### config.mk
export PLATFORM = asap7
export DESIGN_NAME = uart_rx
export DESIGN_NICKNAME = d
export VERILOG_FILES = /design/src/rtl/uart_rx.sv
export SDC_FILE = /design/constraint.sdc
export NUM_CORES = 1
export LEC_CHECK = 0
export BUFFER_PORTS_ARGS = -buffer_cell BUFx4_ASAP7_75t_R
export CAP_MARGIN = 5
export CORE_UTILIZATION = 31
export CORNER = WC
export DETAILED_ROUTE_END_ITERATION = 10
export PLACE_DENSITY = 0.46
export SLEW_MARGIN = 5
export SYNTH_ARGS = -nofsm -noshare
export SYNTH_HDL_FRONTEND = slang
export SYNTH_SLANG_ARGS = --single-unit
export TNS_END_PERCENT = 1
### constraint.sdc
# times in ps, capacitances in fF
create_clock -name CLOCK_50 -period 565 [get_ports CLOCK_50]
set_input_delay 28.25 -clock CLOCK_50 [delete_from_list [all_inputs] [get_ports CLOCK_50]]
set_output_delay 28.25 -clock CLOCK_50 [all_outputs]
set_load 1 [all_outputs]
### src/rtl/uart_rx.sv
// uart_rx: 8-bit asynchronous serial receiver, 2-flop input synchronizer,
// mid-bit sampling, level rx_valid with ack, parity/frame/overrun status.
// Ports: CLOCK_50, rst_n (async low), rx (serial in), rx_ack (consumer ack)
//        rx_data[7:0], rx_valid, parity_err, frame_err, overrun_err, busy.
// Build option: define UART_RX_PARITY_EN for an 11-bit frame with odd
// parity; otherwise a 10-bit frame is expected and parity_err stays 0.
module uart_rx #(
  parameter int CLK_FREQ  = 50000000,
  parameter int BAUD_RATE = 1000
) (
  input  logic       CLOCK_50,
  input  logic       rst_n,
  input  logic       rx,
  input  logic       rx_ack,
  output logic [7:0] rx_data,
  output logic       rx_valid,
  output logic       parity_err,
  output logic       frame_err,
  output logic       overrun_err,
  output logic       busy
);

  localparam int CLKS_PER_BIT = CLK_FREQ / BAUD_RATE;
  localparam int HALF_BIT     = CLKS_PER_BIT / 2;
  localparam int TW           = $clog2(CLKS_PER_BIT);

  localparam logic [TW-1:0] BIT_LAST  = TW'(CLKS_PER_BIT - 1);
  localparam logic [TW-1:0] HALF_LAST = TW'(HALF_BIT - 1);

`ifdef UART_RX_PARITY_EN
  typedef enum logic [2:0] {
    IDLE, START, DATA, PARITY, STOP
  } state_e;
`else
  typedef enum logic [2:0] {
    IDLE, START, DATA, STOP
  } state_e;
`endif

  state_e        state_q, state_d;
  logic [1:0]    sync_q;
  logic          rx_s;
  logic [TW-1:0] cnt_q, cnt_d;
  logic [2:0]    idx_q, idx_d;
  logic [7:0]    shift_q, shift_d;
  logic          armed_q, armed_d;
  logic          deliver;
`ifdef UART_RX_PARITY_EN
  logic          par_q, par_d;
`endif

  logic [7:0]    data_q, data_d;
  logic          valid_q, valid_d;
  logic          perr_q, perr_d;
  logic          ferr_q, ferr_d;
  logic          ovr_q, ovr_d;
  logic          perr_w;

  // Synchronizer resets to the idle level so reset never looks like a start.
  assign rx_s = sync_q[1];

  always_ff @(posedge CLOCK_50 or negedge rst_n) begin
    if (!rst_n) begin
      sync_q <= 2'b11;
    end else begin
      sync_q <= {sync_q[0], rx};
    end
  end

  always_ff @(posedge CLOCK_50 or negedge rst_n) begin
    if (!rst_n) begin
      state_q <= IDLE;
      cnt_q   <= '0;
      idx_q   <= '0;
      shift_q <= '0;
      armed_q <= 1'b0;
`ifdef UART_RX_PARITY_EN
      par_q   <= 1'b0;
`endif
    end else begin
      state_q <= state_d;
      cnt_q   <= cnt_d;
      idx_q   <= idx_d;
      shift_q <= shift_d;
      armed_q <= armed_d;
`ifdef UART_RX_PARITY_EN
      par_q   <= par_d;
`endif
    end
  end

  // armed_q: line must be seen high in IDLE before a falling
  // edge counts as a start bit (no retrigger on a stuck-low line).
  always_comb begin
    state_d = state_q;
    cnt_d   = cnt_q + TW'(1);
    idx_d   = idx_q;
    shift_d = shift_q;
    armed_d = armed_q;
    deliver = 1'b0;
`ifdef UART_RX_PARITY_EN
    par_d   = par_q;
`endif
    unique case (state_q)
      IDLE: begin
        cnt_d = '0;
        idx_d = '0;
        if (rx_s) begin
          armed_d = 1'b1;
        end else if (armed_q) begin
          armed_d = 1'b0;
          state_d = START;
        end
      end
      START: begin
        if (cnt_q == HALF_LAST) begin
          cnt_d   = '0;
          state_d = rx_s ? IDLE : DATA;
        end
      end
      DATA: begin
        if (cnt_q == BIT_LAST) begin
          cnt_d          = '0;
          shift_d[idx_q] = rx_s;
          idx_d          = idx_q + 3'd1;
          if (idx_q == 3'd7) begin
`ifdef UART_RX_PARITY_EN
            state_d = PARITY;
`else
            state_d = STOP;
`endif
          end
        end
      end
`ifdef UART_RX_PARITY_EN
      PARITY: begin
        if (cnt_q == BIT_LAST) begin
          cnt_d   = '0;
          par_d   = rx_s;
          state_d = STOP;
        end
      end
`endif
      STOP: begin
        if (cnt_q == BIT_LAST) begin
          cnt_d   = '0;
          deliver = 1'b1;
          state_d = IDLE;
        end
      end
      default: begin
        state_d = IDLE;
      end
    endcase
  end

`ifdef UART_RX_PARITY_EN
  // Odd parity: data bits plus parity bit must hold an odd count of ones.
  assign perr_w = ~(^shift_q ^ par_q);
`else
  assign perr_w = 1'b0;
`endif

  // Delivery beats a same-cycle ack: the byte stays valid, no overrun.
  always_comb begin
    data_d  = data_q;
    valid_d = valid_q;
    perr_d  = perr_q;
    ferr_d  = ferr_q;
    ovr_d   = ovr_q;
    if (deliver) begin
      data_d  = shift_q;
      perr_d  = perr_w;
      ferr_d  = ~rx_s;
      valid_d = 1'b1;
      if (rx_ack) begin
        ovr_d = 1'b0;
      end else if (valid_q) begin
        ovr_d = 1'b1;
      end
    end else if (rx_ack) begin
      valid_d = 1'b0;
      ovr_d   = 1'b0;
    end
  end

  always_ff @(posedge CLOCK_50 or negedge rst_n) begin
    if (!rst_n) begin
      data_q  <= 8'h00;
      valid_q <= 1'b0;
      perr_q  <= 1'b0;
      ferr_q  <= 1'b0;
      ovr_q   <= 1'b0;
    end else begin
      data_q  <= data_d;
      valid_q <= valid_d;
      perr_q  <= perr_d;
      ferr_q  <= ferr_d;
      ovr_q   <= ovr_d;
    end
  end

  assign rx_data     = data_q;
  assign rx_valid    = valid_q;
  assign parity_err  = perr_q;
  assign frame_err   = ferr_q;
  assign overrun_err = ovr_q;
  assign busy        = (state_q != IDLE);

endmodule
==> results by group <==
Status
  • Status: completed

STA
  • Max Slew Vio Count: 0
  • Peak Freq: about 1.9 GHz
  • Final worst path period share: 91.0%
  • Min Tclk post-route: 514 ps
  • Worst slew margin: around half
  • Final setup TNS: 0 ps
  • Slew @ Worst Pin: approximately 160 ps
  • RSZ-0062 raised after global routing: no
  • Final setup viols: 0
  • Layout Skew: a little over 7 ps
  • Hold Vio Cnt, Final: 0

Layout
  • # nets final: about 290
  • Final Cell Area: between 30 and 40 µm²
  • Filler cell count: 530
  • Share of layout cells above drive strength 1: around 28%
  • Layout area overhead: 21.0%
  • N_diodes: 0

Global routing
  • Vias in the first global route: about 1,900
  • Grt ovf: 0
  • First-pass GRT wire length: about 940 µm
  • Largest net degree at the start of global routing: 42
  • Total global-route track usage: 4.88%

Yosys
  • Yosys cell types: 31
  • Warnings, synthesis: 1
  • Top cell type by total area after synthesis: DFFASRHQNx1
  • Post-Syn Area: about 32 µm²
  • Synth top area share: between 50% and 60%
  • Post-Syn Instances: about 220
  • Register area share after synthesis: around 51%
  • Asr flop ratio synth: between 90% and 100%
  • Yosys reg bits: 43
  • Synth Flop Type: DFFASRHQNx1
  • Area contributors post-synth: DFFASRHQNx1 (51%), NAND2x1 (5.2%), AND2x2 (4.9%)
  • Post-Syn Area per Cell: around 0.15 µm²

Route
  • Drt total wl: around 570 µm
  • Via/cell ratio: 5.78
  • Post-DR wirelength/cell: ~1.6 µm
  • DRC violations left: 0
  • Initial DRC count: 64
  • DR pass1 iterations: 2
  • Vias: between 2,000 and 2,500
  • ANT nets after route: 0

Floorplan
  • Die W: 12.2 µm
  • DIE HEIGHT: 12.2 µm
  • Die area: approximately 150 µm²
  • Core Region: around 100 µm²
  • Rows: 37
  • Initial core utilization: 31.8%
  • IO Pins: 17

Hold path
  • Min-Delay Path Class: in -> async

Power
  • P_int: just over 0.00007 W
  • Peak VDD IR: ~1300 µV
  • Logic gate share of total power: approximately a fifth
  • Clock share of power: between 30% and 40%
  • Pwr Density: around 2900 mW/mm²
  • Sequential Power Share: around 44%
  • Sw frac: 35.1%
  • Sw Pwr: just under 0.00004 W
  • LEAKAGE: 419 nW

Clock network
  • Clock slew at reported path FFs: a little over 60 ps
  • CTS tree: built
  • Clock sinks: 43
  • Root Driver: BUFx2
  • Clk buf depth: 2
  • Clk Latency, worst-skew pair: 81 ps
  • Num CTS Buffers: 5
  • H-Tree Depth: 2

Setup path
  • Worst reg-to-reg path cell count: 5
  • CP endpoint kind: flip-flop
  • R2r endpoint: shift_q[5]
  • Crit path kind: reg -> reg
  • CP Launch Type: flip-flop
  • Critical Path Fanout Max: 8
  • FF-to-FF Start: cnt_q[0]
  • CP required: roughly 620 ps
  • Reg2reg setup slack: between 50 and 60 ps
  • CP Data Arrival Time: around 570 ps

Placed design
  • PortBufs: 15
  • Final HPWL DP: about 400 µm
  • Placer Congestion: 0.519
  • Dpl cell area: ~37 µm²

Run
  • Max-Cap Viols: 0
==> cells by family (layout without fill, tap and decap cells) <==
logic type	Yosys count	after routing	share of synthesized area, %
AND/OR/NAND/NOR	104	104	30.4
XOR/XNOR	3	3	1.50
AO/OA/AOI/OAI	31	31	11.3
buffers and inverters	35	64	5.81
other	2	44	0.272
flip-flops	43	43	50.8
==> power by group through the flow <==
| stage | clock, W | combinational (W) | sequential, W |
|---|---|---|---|
| floorplan | 0 | 0.0000169 | 0.0000502 |
| global placement | 0 | 0.0000212 | 0.0000507 |
| detailed placement | 0 | 0.0000210 | 0.0000507 |
| CTS | 0.0000429 | 0.0000222 | 0.0000493 |
| global route | 0.0000443 | 0.0000237 | 0.0000498 |
| finish | 0.0000411 | 0.0000221 | 0.0000493 |
==> cell usage after synthesis (5+ instances only) <==
master,n
OR4x1,6
AND2x2,18
INVx1,27
OR3x1,18
NOR2x1,5
OA21x2,6
DFFASRHQNx1,43
OAI21x1,9
AOI21x1,10
OR2x2,7
AND3x1,16
NAND2x1,19
==> critical path, cell delays in order, from the launching register on <==
cell         delay [ps]
DFFASRHQNx1         132
OR4x2                96
OR4x1                74
OR5x1               117
OAI21x1              37
AND2x4               33
==> worst max path at each step <==
| stage | startpoint | slack (ps) | to |
|---|---|---|---|
| finish | cnt_q[0] | 51 | shift_q[5] |
| global route | cnt_q[0] | 36 | shift_q[4] |
| CTS | cnt_q[0] | 51 | shift_q[5] |
| detailed placement | cnt_q[0] | 62 | shift_q[5] |
| global placement | cnt_q[0] | 68 | shift_q[5] |
| floorplan | cnt_q[0] | 86 | rx_data[0] |
==> per-layer routing <==
| metal | part of all wire [%] | GRT usage, % | up-vias | routed length, µm |
|---|---|---|---|---|
| M1 | - | - | 825 | - |
| M2 | 47 | 12.5 | 1197 | 266 |
| M3 | 46 | 8.85 | 65 | 259 |
| M4 | 5.3 | 1.42 | 10 | 30 |
| M5 | 1.8 | 1.22 | 0 | 10 |
| M6 | 0 | 0 | 0 | 0 |
| M7 | 0 | 0 | - | 0 |
==> cell type report <==
type / instances / area [µm²] / share of cell area (%)
flip-flops and latches: 43 / 16.3 / 42.0
multi-input cells: 138 / 13.9 / 35.7
repair buffers: 28 / 2.55 / 6.57
well taps: 74 / 2.16 / 5.56
tie cells: 44 / 1.92 / 4.95
inverters: 28 / 1.24 / 3.19
clock buffers: 7 / 0.744 / 1.91
clock inverters: 1 / 0.0729 / 0.188
==> flip-flops by register name (all words and copies together), names as in the netlist <==
| register | count |
|---|---|
| armed_q | 1 |
| cnt_q | 16 |
| frame_err | 1 |
| idx_q | 3 |
| overrun_err | 1 |
| rx_data | 8 |
| rx_valid | 1 |
| shift_q | 8 |
| state_q | 2 |
| sync_q | 2 |
==> cells in the final DEF (no fill, tap or decap), types with 2 or more instances in the layout <==
master       synthesis  layout
OR4x2                2       2
AO21x1               2       2
NAND2x1             19      19
AND4x1               3       3
AND3x1              16      16
NOR2x1               5       5
XOR2x2               2       2
DFFASRHQNx1         43      43
OA21x2               6       6
BUFx4                0      15
BUFx2                3      17
OR4x1                6       6
AND2x4               3       3
AND2x2              18      18
OR3x1               18      18
OAI21x1              9       9
INVx1               27      27
AOI21x1             10      10
OR2x2                7       7
AO22x2               2       2
OR5x2                3       3
AND5x1               2       2
TIEHIx1              1      43
==> through the flow <==
stage	hold WS, ps	worst slack (ps)	power, W	cells	util (%)
floorplan	-14.6	86.0	0.0000671	260	-
global placement	46.9	67.9	0.0000719	344	36.8
detailed placement	46.9	62.4	0.0000717	344	36.8
CTS	0.955	50.8	0.000114	362	38.4
global route	13.3	36.4	0.000118	363	38.5
finish	18.5	50.6	0.000113	363	38.5
==> timing repair <==
item	4_1_cts	5_1_grt
setup endpoints to repair	0	0
endpoints found under the hold margin	46	1
hold buffers	10	1
setup buffers	0	0
Power figures use the tool's default switching activity.
